===== config.mk =====
export PLATFORM = asap7
export DESIGN_NAME = multiplicador
export DESIGN_NICKNAME = d
export VERILOG_FILES = /design/src/rtl/multiplicador.sv
export SDC_FILE = /design/constraint.sdc
export NUM_CORES = 1
export LEC_CHECK = 0
export ABC_AREA = 1
export BUFFER_PORTS_ARGS = -buffer_cell BUFx2_ASAP7_75t_R
export CAP_MARGIN = 25
export CORE_ASPECT_RATIO = 1.75
export CORE_MARGIN = 1.5
export CORE_UTILIZATION = 60
export CORNER = TC
export DETAILED_ROUTE_END_ITERATION = 6
export GPL_ROUTABILITY_DRIVEN = 0
export MAX_ROUTING_LAYER = M5
export PLACE_DENSITY = 0.8
export SYNTH_ARGS = -nofsm -noshare
export SYNTH_HDL_FRONTEND = slang
export SYNTH_SLANG_ARGS = --single-unit
export TNS_END_PERCENT = 10

===== constraint.sdc =====
# times in ps, capacitances in fF
create_clock -name clk -period 430 [get_ports clk]
set_input_delay 64.5 -clock clk [delete_from_list [all_inputs] [get_ports clk]]
set_output_delay 64.5 -clock clk [all_outputs]
set_load 1 [all_outputs]

===== src/rtl/multiplicador.sv =====
// Sequential shift-add multiplier, one multiplier bit per cycle, LSB first.
// Define MULT_SINAL_EN to add the sinal port and the AJUSTA sign-correction state.
module multiplicador #(
    parameter int LARGURA = 16
) (
    input  logic               clk,
    input  logic               rst_n,
    input  logic               inicio,
`ifdef MULT_SINAL_EN
    input  logic               sinal,
`endif
    input  logic [LARGURA-1:0] operando1,
    input  logic [LARGURA-1:0] operando2,
    output logic [LARGURA-1:0] mulH,
    output logic [LARGURA-1:0] mulL,
    output logic               ocupado,
    output logic               pronto
);

    localparam int CW = $clog2(LARGURA + 1);

`ifdef MULT_SINAL_EN
    typedef enum logic [1:0] {OCIOSO, CALCULA, AJUSTA} estado_t;
`else
    typedef enum logic [0:0] {OCIOSO, CALCULA} estado_t;
`endif

    estado_t                estado, estado_prox;
    logic [LARGURA-1:0]     mcando, mcando_prox;
    logic [LARGURA-1:0]     mdor, mdor_prox;
    logic [2*LARGURA:0]     acc, acc_prox;
    logic [CW-1:0]          cont, cont_prox;
    logic [LARGURA-1:0]     mul_h_prox, mul_l_prox;
    logic                   ocupado_prox, pronto_prox;
    logic [LARGURA:0]       soma;
    logic [2*LARGURA:0]     passo;
`ifdef MULT_SINAL_EN
    logic                   negar, negar_prox;
    logic [2*LARGURA-1:0]   produto;
`endif

    always_ff @(posedge clk or negedge rst_n) begin
        if (!rst_n) begin
            estado  <= OCIOSO;
            mcando  <= '0;
            mdor    <= '0;
            acc     <= '0;
            cont    <= '0;
            mulH    <= '0;
            mulL    <= '0;
            ocupado <= 1'b0;
            pronto  <= 1'b0;
`ifdef MULT_SINAL_EN
            negar   <= 1'b0;
`endif
        end else begin
            estado  <= estado_prox;
            mcando  <= mcando_prox;
            mdor    <= mdor_prox;
            acc     <= acc_prox;
            cont    <= cont_prox;
            mulH    <= mul_h_prox;
            mulL    <= mul_l_prox;
            ocupado <= ocupado_prox;
            pronto  <= pronto_prox;
`ifdef MULT_SINAL_EN
            negar   <= negar_prox;
`endif
        end
    end

    // The upper half keeps one extra bit so the carry of each add survives the shift.
    always_comb begin
        estado_prox  = estado;
        mcando_prox  = mcando;
        mdor_prox    = mdor;
        acc_prox     = acc;
        cont_prox    = cont;
        mul_h_prox   = mulH;
        mul_l_prox   = mulL;
        ocupado_prox = ocupado;
        pronto_prox  = 1'b0;
        soma         = acc[2*LARGURA:LARGURA] + (mdor[0] ? {1'b0, mcando} : '0);
        passo        = {1'b0, soma, acc[LARGURA-1:1]};
`ifdef MULT_SINAL_EN
        negar_prox   = negar;
        produto      = negar ? (~acc[2*LARGURA-1:0] + 1'b1) : acc[2*LARGURA-1:0];
`endif
        case (estado)
            OCIOSO: begin
                if (inicio) begin
`ifdef MULT_SINAL_EN
                    mcando_prox = (sinal && operando1[LARGURA-1]) ? (~operando1 + 1'b1) : operando1;
                    mdor_prox   = (sinal && operando2[LARGURA-1]) ? (~operando2 + 1'b1) : operando2;
                    negar_prox  = sinal && (operando1[LARGURA-1] ^ operando2[LARGURA-1]);
`else
                    mcando_prox = operando1;
                    mdor_prox   = operando2;
`endif
                    acc_prox     = '0;
                    cont_prox    = '0;
                    ocupado_prox = 1'b1;
                    estado_prox  = CALCULA;
                end
            end
            CALCULA: begin
                acc_prox  = passo;
                mdor_prox = mdor >> 1;
                cont_prox = cont + CW'(1);
                if (cont == CW'(LARGURA - 1)) begin
`ifdef MULT_SINAL_EN
                    estado_prox = AJUSTA;
`else
                    {mul_h_prox, mul_l_prox} = passo[2*LARGURA-1:0];
                    pronto_prox  = 1'b1;
                    ocupado_prox = 1'b0;
                    estado_prox  = OCIOSO;
`endif
                end
            end
`ifdef MULT_SINAL_EN
            AJUSTA: begin
                {mul_h_prox, mul_l_prox} = produto;
                pronto_prox  = 1'b1;
                ocupado_prox = 1'b0;
                estado_prox  = OCIOSO;
            end
`endif
            default: estado_prox = OCIOSO;
        endcase
    end

endmodule


===== asap7_excerpts/config.mk =====
# Excerpt of asap7/config.mk
# The design's config.mk overrides what is set with ?=.
export DONT_USE_CELLS          = *x1p*_ASAP7* *xp*_ASAP7*
export DONT_USE_CELLS          += SDF* ICG*
export IO_PLACER_H             ?= M4
export IO_PLACER_V             ?= M5
export MIN_ROUTING_LAYER       ?= M2
export MIN_CLK_ROUTING_LAYER   ?= M4
export MAX_ROUTING_LAYER       ?= M7

===== asap7_excerpts/tech.lef =====
# Excerpt of asap7/lef/asap7_tech_1x_201209.lef
LAYER M1
  TYPE ROUTING ;
  DIRECTION VERTICAL ;
  PITCH 0.036 ;
  WIDTH 0.018 ;
END M1
LAYER M2
  TYPE ROUTING ;
  DIRECTION HORIZONTAL ;
  WIDTH 0.018 ;
  PITCH 0.045 0.036 ;
END M2
LAYER M3
  TYPE ROUTING ;
  DIRECTION VERTICAL ;
  PITCH 0.036 ;
  WIDTH 0.018 ;
END M3
LAYER M4
  TYPE ROUTING ;
  DIRECTION HORIZONTAL ;
  PITCH 0.048 ;
  WIDTH 0.024 ;
END M4
LAYER M5
  TYPE ROUTING ;
  DIRECTION VERTICAL ;
  PITCH 0.048 ;
  WIDTH 0.024 ;
END M5
LAYER M6
  TYPE ROUTING ;
  DIRECTION HORIZONTAL ;
  PITCH 0.064 ;
  WIDTH 0.032 ;
END M6
LAYER M7
  TYPE ROUTING ;
  DIRECTION VERTICAL ;
  PITCH 0.064 ;
  WIDTH 0.032 ;
  TYPE ROUTING ;
  DIRECTION VERTICAL ;
END M7
# Excerpt of asap7/lef/asap7sc7p5t_28_R_1x_220121a.lef
SITE asap7sc7p5t
  CLASS CORE ;
  SIZE 0.054 BY 0.270 ;
END asap7sc7p5t

===== asap7_excerpts/setRC.tcl =====
# Excerpt of asap7/setRC.tcl
# Resistance in kohm and capacitance in fF, per um of wire. Final timing uses extracted values instead.
set_layer_rc -layer M2 -resistance 4.62311E-02 -capacitance 1.84542E-01
set_layer_rc -layer M3 -resistance 3.63251E-02 -capacitance 1.53955E-01
set_layer_rc -layer M4 -resistance 2.03083E-02 -capacitance 1.89434E-01
set_layer_rc -layer M5 -resistance 1.93005E-02 -capacitance 1.71593E-01
set_layer_rc -layer M6 -resistance 1.18619E-02 -capacitance 1.76146E-01
set_layer_rc -layer M7 -resistance 1.25311E-02 -capacitance 1.47030E-01
set_wire_rc -signal -resistance 3.23151E-02 -capacitance 1.73323E-01
set_wire_rc -clock -resistance 5.13971E-02 -capacitance 1.44549E-01

===== asap7_excerpts/cells.lib =====
/* Parts of the Liberty data used for synthesis and timing (excerpt, values as in the source).
   Cells: for some kinds of gate, the type with the most total area after synthesis (run 1). It also
   covers part of the worst setup path after layout (run 1). Some of that path's arcs have their
   delay table, in full. Of an arc's conditions, only those that set its delay on the path are kept.
   The other tables are samples, cut to their first index points. All files have the units and
   conditions of the first. Other cells, attributes and tables are omitted. */
/* asap7/lib/NLDM/asap7sc7p5t_AO_RVT_TT_nldm_211120.lib.gz */
library (asap7sc7p5t_AO_RVT_TT_nldm_211120) {
  delay_model : table_lookup;
  capacitive_load_unit (1,ff);
  leakage_power_unit : "1pW";
  time_unit : "1ps";
  voltage_unit : "1V";
  input_threshold_pct_fall : 50;
  input_threshold_pct_rise : 50;
  nom_temperature : 25;
  nom_voltage : 0.7;
  output_threshold_pct_fall : 50;
  output_threshold_pct_rise : 50;
  slew_lower_threshold_pct_fall : 10;
  slew_lower_threshold_pct_rise : 10;
  slew_upper_threshold_pct_fall : 90;
  slew_upper_threshold_pct_rise : 90;
  operating_conditions (PVT_0P7V_25C) {
    process : 1;
    temperature : 25;
    voltage : 0.7;
  }
  cell (AO21x1_ASAP7_75t_R) {
    area : 0.08748;
    leakage_power () {
      value : 121.333;
    }
    pin (Y) {
      direction : output;
      function : "(A1 * A2) + (B)";
    }
    pin (A1) {
      direction : input;
      capacitance : 0.556025;
      rise_capacitance : 0.556025;
      fall_capacitance : 0.547479;
    }
    pin (A2) {
      direction : input;
      capacitance : 0.57002;
      rise_capacitance : 0.57002;
      fall_capacitance : 0.56961;
    }
    pin (B) {
      direction : input;
      capacitance : 0.570737;
      rise_capacitance : 0.56451;
      fall_capacitance : 0.570737;
    }
  }
}
/* asap7/lib/NLDM/asap7sc7p5t_INVBUF_RVT_TT_nldm_220122.lib.gz */
library (asap7sc7p5t_INVBUF_RVT_TT_nldm_211120) {
  lu_table_template (delay_template_7x7_x1) {
    variable_1 : input_net_transition;
    variable_2 : total_output_net_capacitance;
  }
  cell (INVx1_ASAP7_75t_R) {
    area : 0.04374;
    leakage_power () {
      value : 51.1588;
    }
    pin (Y) {
      direction : output;
      function : "!A";
      timing () {
        related_pin : "A";
        timing_sense : negative_unate;
        timing_type : combinational;
        cell_rise (delay_template_7x7_x1) {
          index_1 ("5, 10, 20, 40, 80, 160, 320");
          index_2 ("0.72, 1.44, 2.88, 5.76, 11.52, 23.04, 46.08");
          values ( \
            "6.90715, 9.84125, 15.5755, 26.9756, 49.6911, 95.0852, 185.841", \
            "8.69936, 11.6159, 17.3129, 28.738, 51.4415, 96.774, 187.526", \
            "11.5932, 15.2686, 21.1646, 32.4575, 55.0418, 100.506, 191.151", \
            "15.6899, 20.6986, 28.2361, 39.9619, 62.513, 107.798, 198.791", \
            "21.0838, 28.1233, 38.7407, 54.3196, 77.9532, 123.03, 213.516", \
            "28.5652, 38.3047, 53.061, 74.7708, 106.1, 154.007, 243.749", \
            "38.8422, 52.0426, 72.259, 102.852, 146.785, 210.057, 305.864" \
          );
        }
      }
    }
    pin (A) {
      direction : input;
      capacitance : 0.619928;
      rise_capacitance : 0.619928;
      fall_capacitance : 0.619647;
    }
  }
}
/* asap7/lib/NLDM/asap7sc7p5t_SEQ_RVT_TT_nldm_220123.lib */
library (asap7sc7p5t_SEQ_RVT_TT_nldm_220123) {
  power_lut_template (passive_power_template_7x1) {
    variable_1 : input_transition_time;
  }
  cell (DFFASRHQNx1_ASAP7_75t_R) {
    area : 0.37908;
    leakage_power () {
      value : 288.555;
    }
    pin (QN) {
      direction : output;
      function : "IQN";
    }
    pin (CLK) {
      direction : input;
      capacitance : 0.462899;
      rise_capacitance : 0.462899;
      fall_capacitance : 0.461096;
      internal_power () {
        when : "(!D * !RESETN * !SETN * !QN)";
        rise_power (passive_power_template_7x1) {
          index_1 ("5, 10");
          values ( \
            "0.267014, 0.264108" \
          );
        }
      }
    }
    pin (D) {
      direction : input;
      capacitance : 0.561679;
      rise_capacitance : 0.561679;
      fall_capacitance : 0.558755;
    }
    pin (RESETN) {
      direction : input;
      capacitance : 0.73979;
      rise_capacitance : 0.73979;
      fall_capacitance : 0.737324;
    }
    pin (SETN) {
      direction : input;
      capacitance : 1.07945;
      rise_capacitance : 1.07724;
      fall_capacitance : 1.07945;
    }
    ff (IQN,IQNN) {
      clear : "!SETN";
      clocked_on : "CLK";
      next_state : "!D";
      preset : "!RESETN";
    }
  }
}
/* asap7/lib/NLDM/asap7sc7p5t_SIMPLE_RVT_TT_nldm_211120.lib.gz */
library (asap7sc7p5t_SIMPLE_RVT_TT_nldm_211120) {
  lu_table_template (delay_template_7x7_x1) {
    variable_1 : input_net_transition;
    variable_2 : total_output_net_capacitance;
  }
  cell (FAx1_ASAP7_75t_R) {
    area : 0.20412;
    pin (CON) {
      direction : output;
      function : "(!A * !B) + (!A * !CI) + (!B * !CI)";
      timing () {
        related_pin : "CI";
        timing_sense : negative_unate;
        timing_type : combinational;
        when : "(A * !B)";
        cell_fall (delay_template_7x7_x1) {
          index_1 ("5, 10, 20, 40, 80, 160, 320");
          index_2 ("0.72, 1.44, 2.88, 5.76, 11.52, 23.04, 46.08");
          values ( \
            "14.1164, 18.3907, 26.7797, 43.4338, 76.6163, 142.876, 275.386", \
            "15.781, 20.0678, 28.4641, 45.1133, 78.242, 144.532, 277.067", \
            "18.8853, 23.1991, 31.6901, 48.2413, 81.5051, 147.708, 280.161", \
            "24.4416, 29.6789, 38.1638, 54.9147, 88.1026, 154.165, 286.558", \
            "31.9266, 38.7484, 50.0536, 68.5818, 101.608, 168.002, 300.428", \
            "41.321, 50.6733, 65.5858, 90.7151, 128.481, 194.464, 326.891", \
            "53.2781, 65.7191, 86.0098, 119.375, 171.071, 249.173, 382.006" \
          );
        }
      }
    }
    pin (SN) {
      direction : output;
      function : "(A * B * !CI) + (A * !B * CI) + (!A * B * CI) + (!A * !B * !CI)";
    }
    pin (A) {
      direction : input;
      capacitance : 1.82696;
      rise_capacitance : 1.82329;
      fall_capacitance : 1.82696;
    }
    pin (B) {
      direction : input;
      capacitance : 1.99671;
      rise_capacitance : 1.99586;
      fall_capacitance : 1.99671;
    }
    pin (CI) {
      direction : input;
      capacitance : 1.49446;
      rise_capacitance : 1.4923;
      fall_capacitance : 1.49446;
    }
  }
  cell (NOR2x1_ASAP7_75t_R) {
    area : 0.08748;
    leakage_power () {
      value : 82.0628;
    }
    pin (Y) {
      direction : output;
      function : "(!A * !B)";
      timing () {
        related_pin : "B";
        timing_sense : negative_unate;
        timing_type : combinational;
        cell_fall (delay_template_7x7_x1) {
          index_1 ("5, 10, 20, 40, 80, 160, 320");
          index_2 ("0.72, 1.44, 2.88, 5.76, 11.52, 23.04, 46.08");
          values ( \
            "7.43746, 9.9339, 14.7059, 24.0768, 42.7838, 80.1094, 154.764", \
            "9.06089, 11.5417, 16.4448, 25.7787, 44.5342, 81.8424, 156.466", \
            "11.6821, 14.8341, 19.867, 29.299, 48.0189, 85.2409, 159.968", \
            "15.2783, 19.5744, 26.2043, 36.3938, 55.0684, 92.5107, 166.811", \
            "20.1884, 25.9605, 35.1044, 48.7026, 69.7167, 107.044, 181.205", \
            "26.9752, 34.8514, 47.2917, 66.0905, 94.0984, 135.964, 210.14", \
            "36.3657, 47.0843, 63.6853, 89.4632, 127.108, 184.665, 268.804" \
          );
        }
      }
    }
    pin (A) {
      direction : input;
      capacitance : 1.00136;
      rise_capacitance : 0.963743;
      fall_capacitance : 1.00136;
    }
    pin (B) {
      direction : input;
      capacitance : 1.01718;
      rise_capacitance : 1.01718;
      fall_capacitance : 1.01471;
    }
  }
}

# Use of the excerpt's cells after synthesis (run 1)
# synth_cell_usage
cell_type	count	total_area_um2
DFFASRHQNx1	103	39.045
NOR2x1	74	6.474
AO21x1	59	5.161
INVx1	113	4.943
FAx1	1	0.204
types not in the excerpt (27)	270	30.866
all cells	620	86.693

# Worst setup path after layout (run 1), arc by arc
# Loads are pin plus wire capacitance. Wire resistance can move a delay away from a plain table lookup.
# layout_launch
path_type	register -> register
launch_clock_arrival_ps	67.7
# layout_arcs
cell_type	pins	edges	wire_delay_in_ps	input_transition_ps	load_fF	cell_delay_ps
DFFASRHQNx1	CLK to QN	rise to rise	0.0	32.3	11.35	110.2
NOR2x1	A to Y	rise to fall	2.0	114.6	4.25	50.6
NAND2x2	B to Y	fall to rise	0.4	57.4	2.94	26.3
FAx1	CI to CON	rise to fall	0.2	28.5	3.28	36.7
INVx1	A to Y	fall to rise	0.2	58.8	2.53	30.8
NOR2x1	A to Y	rise to fall	0.3	36.9	1.36	20.6
AOI21x1	A2 to Y	fall to rise	0.2	20.6	1.90	19.1
NOR2x1	B to Y	rise to fall	0.2	27.0	1.22	15.4
OAI21x1	A1 to Y	fall to rise	0.1	16.9	1.76	18.2
XOR2x2	A to Y	rise to fall	0.2	23.8	2.32	33.0
OAI21x1	A2 to Y	fall to rise	0.3	15.2	0.81	13.3
# layout_path_end
t_arrival_ps	445.9
required_ps	478.0
path_slack_ps	32.1

==> reports/results.env, run 1 <==
CP-START-KIND='flop'
RESULT_OF_THE_RUN='complete, no violations'
DRT_ITER0_DRC=127
YOSYSWARNINGS=1
WIRE_LENGTH_OF_THE_FIRST_GLOBAL_ROUTING_PASS_MM=2.763
HOLD_PATH_CLASS='primary input to async pin'
NUMBER_OF_CLOCK_SINKS=103
DIE-AREA_UM2=228.4
FINALCRITICALPERIOD_PS=397.9
WIRE_PER_INST_UM=1.935
GRT_MAX_DEGREE=59
CTS_SETUP_BUFFERS=0
NETLIST_AREA_UM2=86.69
CTS.PATH.MAX_BUFFERS=2
DRTANTENNAVIOLNETS=0
REPORT.FINAL.SETUP_VIOL=0
FLOW.AREA_GROWTH_FROM_SYNTHESIS_PCT=15.51
TRITONCTS='done'
CTS.REPORTEDPATHS.CLKPINSLEW_PS=32
SYNTHESIS.INSTANCES=620
IO_BUFFERS=68
CTSHTREEMAXLEVEL=3
FINALSETUPTNS_PS=0
WORST_SKEW_PAIR.LATE_LATENCY_PS=69
BOUNDARYPINS=69
INITIAL_UTILIZATION_PCT=61.02
ANTENNADIODECOUNT=0
GRT_OVERFLOW=0
P_PER_AREA_nW_PER_UM2=15010
FINALHOLDVIOLCOUNT=0
SYNTH_CELL_TYPES=32
FMAX_GHz=2.513
LAYOUT-DRIVE-GT1-SHARE_PCT=19.16
WORST_SETUP_PATH_END_KIND='flop'
CRITICAL_PATH_REQUIRED_PS=478
SLEW_VIOLATIONS=0
DIE_W_UM=12.09
FIRST_GLOBAL_VIAS=5675
MAXIMUM_FANOUT_ALONG_THE_WORST_PATH=10
DRC=0
CORE_UM2=142.1
VIAS=5760
POSTCTSRESIZEDCELLS=0
VIA_CELL_RATIO=6.372
P_LEAK_nW=62.51
FINAL_COMMON_CELL='INVx1'
LAYOUT.CELLS.MOST_COMMON_LIST='113 x INVx1, 103 x DFFASRHQNx1, 103 x TIEHIx1, 74 x NOR2x1, 67 x BUFx2'
LAYOUT.NETS=819
WHS_PS=6.022
FIN_WORST_SKEW_PS=5.209
SYNTH.FF_LATCH_COUNT=103
FINAL_MIN_PERIOD_OVER_CLOCK_PERIOD_PCT=92.54
WORST_PIN_SLEW_PS=233.8
ROW_COUNT=58
CTS_ROOT_BUFFER='BUFx4'
TOTALWIRELENGTH_MM=1.749
YS_SEQ_AREA_SHARE_PCT=45.04
VDD_IR_DROP_MAX_uV=4000
AVGSYNTHCELLAREA_UM2=0.1398
GRT_USAGE_PCT=12.18
DIEHEIGHT_UM=18.90
TIMING_WORST_SETUP_PATH_TYPE='flop to flop'
CTS_MADE_BUFFERS=9
PLACE_HPWL_MM=1.362
GRT_SETUP_UNREPAIRED='false'
CTS_HOLD_BUFFERS=0
FIRSTDRTPASSITERS=4
TIMING.MAX_CAP.VIOLATIONS=0
MAX_SLEW_MARGIN_PCT=26.93
WORST-ENDPOINT-ARRIVAL_PS=446
==> cells by family (layout without fill, tap and decap cells) <==
logic type	Yosys count	in the layout	synth area share (%)
and+or+nand+nor	169	169	18.43
buffers and inverters	141	207	8.375
adders and majority gates	1	1	0.2355
other	1	103	0.05045
xor gates and xnor gates	31	31	5.752
AOI/OAI and AO/OA	174	174	22.12
DFF	103	103	45.04
==> through the flow <==
step / cell area (um2) / instances / setup slack, ps / power, mW / utilization [%]
finish: 100.1 / 904 / 32.06 / 1.503 / 70.48
global placement: 98.21 / 888 / 47.45 / 1.336 / 69.13
floorplan: 91.15 / 722 / 87.69 / 1.218 / -
detailed placement: 98.21 / 888 / 38.50 / 1.351 / 69.13
global route: 100.1 / 904 / 20.08 / 1.556 / 70.48
CTS: 100.1 / 904 / 34.62 / 1.506 / 70.48
==> state kept, by name, indices dropped and copies added, names as in the netlist <==
register	cells
acc	31
mulL	16
mdor	16
pronto	1
mulH	16
mcando	16
ocupado	1
estado	1
cont	5
==> final cells by class <==
type                            instances  area [um2]
Tie cell                              103       4.505
Sequential cell                       103       39.05
Multi-Input combinational cell        375       40.34
Tap cell                              116       3.383
Clock buffer                           10       1.094
Inverter                              116       5.118
Fill cell                             795       41.93
Clock inverter                          6      0.8311
Timing Repair Buffer                   75       5.817
==> path summary, 6_finish.rpt <==
check                                    start               endpoint  slack (ps)  cells past startpoint
max reg2reg                mdor[0]$_DFFE_PN0P_    acc[27]$_DFFE_PN0P_          32                     10
min                                      rst_n   mulL[11]$_DFFE_PN0P_           6                      1
min reg2reg                acc[20]$_DFFE_PN0P_    acc[20]$_DFFE_PN0P_          67                      1
max                        mdor[0]$_DFFE_PN0P_    acc[27]$_DFFE_PN0P_          32                     10
max in group asynchronous                rst_n    mdor[2]$_DFFE_PN0P_         262                      2
min in group clk                  operando1[9]  mcando[9]$_DFFE_PN0P_          12                      2
==> worst max-delay path, cell delays in order (launching register included) <==
cell and delay [ps]:
DFFASRHQNx1 110, NOR2x1 51, NAND2x2 26, FAx1 37, INVx1 31, NOR2x1 21, AOI21x1 19, NOR2x1 15
OAI21x1 18, XOR2x2 33, OAI21x1 13
==> power breakdown <==
part	total [mW]	internal [mW]	switching [mW]
clock network	0.159	0.0549	0.104
registers	0.539	0.446	0.0930
logic	0.805	0.343	0.462
==> synth_stat cells, drive strengths merged <==
library cell | n | area share [%]
AO22 | 33 | 5.0
NAND3 | 4 | 0.74
OAI22 | 6 | 1.0
AND3 | 17 | 1.7
NOR2 | 79 | 8.3
NAND2 | 57 | 6.3
DFFASRHQN | 103 | 45
OR3 | 3 | 0.30
OAI21 | 40 | 5.4
INV | 116 | 5.9
OA211 | 1 | 0.13
FA | 1 | 0.24
OA21 | 5 | 0.59
BUF | 25 | 2.5
XOR2 | 31 | 5.8
AND4 | 1 | 0.12
AOI22 | 1 | 0.17
AO21 | 60 | 6.1
AOI21 | 28 | 3.8
AND2 | 7 | 0.77
NOR3 | 1 | 0.18
TIEHI | 1 | 0.050
==> routing by layer <==
layer / vias to the layer above / GRT usage (%) / routed length, um
M1: 2182 / - / -
M2: 3220 / 16.54 / 502
M3: 283 / 22.40 / 1036
M4: 75 / 1.962 / 111
M5: 0 / 3.992 / 98
M6: 0 / - / 0
M7: - / - / 0
Power figures use the tool's default switching activity.
==> inputs of run 2 (changes only) <==
--- a/config.mk
+++ b/config.mk
@@ -5,7 +5,7 @@
 export SDC_FILE = /design/constraint.sdc
 export NUM_CORES = 1
 export LEC_CHECK = 0
-export ABC_AREA = 1
+export ABC_AREA = 0
 export BUFFER_PORTS_ARGS = -buffer_cell BUFx2_ASAP7_75t_R
 export CAP_MARGIN = 25
 export CORE_ASPECT_RATIO = 1.75
@@ -15,7 +15,8 @@
 export DETAILED_ROUTE_END_ITERATION = 6
 export GPL_ROUTABILITY_DRIVEN = 0
 export MAX_ROUTING_LAYER = M5
-export PLACE_DENSITY = 0.8
+export PLACE_DENSITY = 0.79
+export RECOVER_POWER = 100
 export SYNTH_ARGS = -nofsm -noshare
 export SYNTH_HDL_FRONTEND = slang
 export SYNTH_SLANG_ARGS = --single-unit
==> reports/results.env, run 2 <==
CRITICAL_PATH_REQUIRED_PS=477  # about the same
DIEHEIGHT_UM=19.46  # +3.0%
VIA_CELL_RATIO=7.116  # +12%
AVGSYNTHCELLAREA_UM2=0.1425  # +1.9%
CTS_MADE_BUFFERS=9  # unchanged
POSTCTSRESIZEDCELLS=0  # unchanged
PLACEMENT_STAGE_WORST_SETUP_SLACK_PS=50.71  # +12.20 ps
GRT_OVERFLOW=0  # unchanged
FINAL_MIN_PERIOD_OVER_CLOCK_PERIOD_PCT=96.16  # +3.6 points
SYNTH-MAIN-FF-CELL='DFFASRHQNx1'
FIRSTDRTPASSITERS=4  # unchanged
RESULT_OF_THE_RUN='complete, no violations'
SHARE_OF_ASYNC_SETTABLE_OR_ASYNC_RESETTABLE_FLOPS_AFTER_SYNTHESIS_PCT=100.0  # unchanged
TIMING_WORST_SETUP_PATH_TYPE='flop to flop'
SYNTH_CELL_TYPES=39  # +22%
WIRE_LENGTH_OF_THE_FIRST_GLOBAL_ROUTING_PASS_MM=3.021  # +9.3%
SYNTH.TOP_CELLS.BY_COUNT='103 x DFFASRHQNx1, 67 x INVx1, 53 x AO21x1, 44 x BUFx2'
GRT_MAX_DEGREE=67  # +14%
CP_SLOWEST_CELL='DFFASRHQNx1'
LAYOUT-DRIVE-GT1-SHARE_PCT=30.35  # +11 points
WORST_PIN_SLEW_PS=271.6  # +37.76 ps
BOUNDARYPINS=69  # unchanged
SYNTH_TOP_CELLS_BY_AREA='DFFASRHQNx1 42%, AO21x1 5.0%, XNOR2x2 4.7%'
CTS_HOLD_BUFFERS=0  # unchanged
MAX_SLEW_MARGIN_PCT=15.13  # -12 points
IO_BUFFERS=68  # unchanged
LAYOUT.NETS=826  # +0.85%
FMAX_GHz=2.419  # -3.8%
DESTINATION_OF_THE_CRITICAL_TIMING_PATH='acc[30]$_DFFE_PN0P_'
YS_SEQ_AREA_SHARE_PCT=42.01  # -3.0 points
SLEW_VIOLATIONS=0  # unchanged
TRITONCTS='done'
DRT_ITER0_DRC=276  # +120%
GRT_USAGE_PCT=12.46  # +0.28 points
ROW_COUNT=60  # +3.4%
SYNTH_TOP_CELL_AREA_SHARE_PCT=42.01  # -3.0 points
HP-START='operando1[2]'
CTS.REPORTEDPATHS.CLKPINSLEW_PS=35  # +2 ps
PLACE_HPWL_MM=1.387  # +1.9%
TIMING.MAX_CAP.VIOLATIONS=0  # unchanged
LAYOUT.CELLS.MOST_COMMON_LIST='103 x DFFASRHQNx1, 103 x TIEHIx1, 76 x BUFx2, 67 x INVx1, 53 x AO21x1'
WORST-PATH-BUF-INV=1  # unchanged
WORST-ENDPOINT-ARRIVAL_PS=461  # +15 ps
CTS_ROOT_BUFFER='BUFx4'
CTSHTREEMAXLEVEL=3  # unchanged
R2R_START='mdor[0]$_DFFE_PN0P_'
HOLD_PATH_CLASS='primary input to flop'
FLOW.AREA_GROWTH_FROM_SYNTHESIS_PCT=11.86
SYNTH.FF_LATCH_COUNT=103  # unchanged
PATH_CELLS='BUFx10 -> OR5x1 -> AO33x2 -> OR4x1 -> OA211x2 -> XNOR2x1 -> OAI21x1'
WORST_SETUP_PATH_END_KIND='flop'
CRITICAL_PATH.REG2REG.ENDPOINT='acc[30]$_DFFE_PN0P_'
FIN_WORST_SKEW_PS=7.414  # +2.205 ps
MAXIMUM_FANOUT_ALONG_THE_WORST_PATH=65  # +55
DIE_W_UM=12.41  # +2.7%
FILLER_CELL_COUNT=834  # +4.9%
SYNTHESIS.INSTANCES=652  # +5.2%
CTS_SETUP_BUFFERS=0  # unchanged
RR_WORST_DEPTH=7  # -3
P_LEAK_nW=68.97  # +10%
CTS.PATH.MAX_BUFFERS=2  # unchanged
P_PER_AREA_nW_PER_UM2=16880  # +12%
GRT_SETUP_UNREPAIRED='false'
SYNTH_LARGEST_AREA_CELL='DFFASRHQNx1'
FINALSETUPTNS_PS=0  # unchanged
CRIT_FAMILY='simple AND/OR/NAND/NOR gates'
TOTALWIRELENGTH_MM=1.900  # +8.6%
CP_SLOWEST_STAGE_DELAY_PS=77  # -33 ps
INITIAL_UTILIZATION_PCT=61.41  # +0.38 points
DRTANTENNAVIOLNETS=0  # unchanged
FINAL.SETUP.WORST_SLACK_PS=16.53  # -15.53 ps
VIAS=6504  # +13%
REPORT.FINAL.SETUP_VIOL=0  # unchanged
VDD_IR_DROP_MAX_uV=4996  # +25%
FINALCRITICALPERIOD_PS=413.5  # +15.53 ps
DRC=0  # unchanged
CP-START-KIND='flop'
NUMBER_OF_CLOCK_SINKS=103  # unchanged
DIE-AREA_UM2=241.5  # +5.7%
PLACEDINSTANCEAREA_UM2=102.6  # +4.5%
LARGEST_REGISTER_FFS=31  # unchanged
ANTENNADIODECOUNT=0  # unchanged
FINALHOLDVIOLCOUNT=0  # unchanged
FIRST_GLOBAL_VIAS=6200  # +9.3%
LARGEST-REGISTER='acc'
LIBRARY_CELL_WITH_THE_HIGHEST_INSTANCE_COUNT_AFTER_SYNTHESIS='DFFASRHQNx1'
WIRE_PER_INST_UM=2.079  # +7.4%
SETUP.REG_TO_REG.WORST_SLACK_PS=17  # -16 ps
DESIGN_AREA_UM2=104.0  # +3.8%
YOSYSWARNINGS=1  # unchanged
CRITICAL_PATH_DEPTH=7  # -3
CRITPATHLAUNCH='mdor[0]$_DFFE_PN0P_'
WORST_SKEW_PAIR.LATE_LATENCY_PS=70  # about the same
NETLIST_AREA_UM2=92.93  # +7.2%
CORE_UM2=151.3  # +6.5%
==> run 2: how the worst min path moves through the flow <==
stage	endpoint	cells after the start
floorplan	acc[10]$_DFFE_PN0P_	0
global placement	mdor[5]$_DFFE_PN0P_	1
detailed placement	mdor[10]$_DFFE_PN0P_	1
CTS	mcando[2]$_DFFE_PN0P_	2
global route	mcando[2]$_DFFE_PN0P_	2
finish	mcando[2]$_DFFE_PN0P_	2
==> run 2: metrics by stage <==
| stage | hold slack [ps] | util [%] | std cells | power, mW |
|---|---|---|---|---|
| global placement | 56.06 | 67.79 | 899 | 1.586 |
| detailed placement | 58.01 | 67.79 | 899 | 1.604 |
| finish | 9.908 | 68.69 | 914 | 1.755 |
| floorplan | 43.34 | - | 754 | 1.493 |
| global route | 7.129 | 68.69 | 914 | 1.815 |
| CTS | 9.878 | 68.83 | 914 | 1.754 |
==> run 2: where the power goes <==
part / leakage (nW) / switching [mW] / internal (mW)
Sequential: 17.9 / 0.172 / 0.484
Combinational: 49.1 / 0.445 / 0.502
Clock: 1.92 / 0.105 / 0.0477
==> run 2: per-layer routing <==
layer	up-vias	global-route usage [%]	wire length, um
M4	63	1.357	133
M1	2381	-	-
M5	0	3.604	92
M2	3682	19.84	607
M7	-	-	0
M6	0	-	0
M3	378	21.32	1068
==> run 2: cells by family (layout without fill, tap and decap cells) <==
family	count (synthesis)	after routing	share of synthesized area [%]
fa+ha+maj	8	8	1.208
other cells	1	103	0.04707
flops	103	103	42.01
buf+inv	124	164	8.237
simple gates	203	203	19.78
xor+xnor	36	36	6.354
compound gates	177	177	22.36
==> run 2: final cells by class <==
| type | instances | area, um2 | share of cell area [%] |
|---|---|---|---|
| Clock inverter | 6 | 0.6561 | 0.6311 |
| Timing Repair Buffer | 81 | 6.153 | 5.919 |
| Tap cell | 120 | 3.499 | 3.366 |
| Sequential cell | 103 | 39.05 | 37.56 |
| Clock buffer | 9 | 0.9185 | 0.8836 |
| Tie cell | 103 | 4.505 | 4.334 |
| Multi-Input combinational cell | 424 | 46.19 | 44.43 |
| Inverter | 68 | 2.989 | 2.875 |
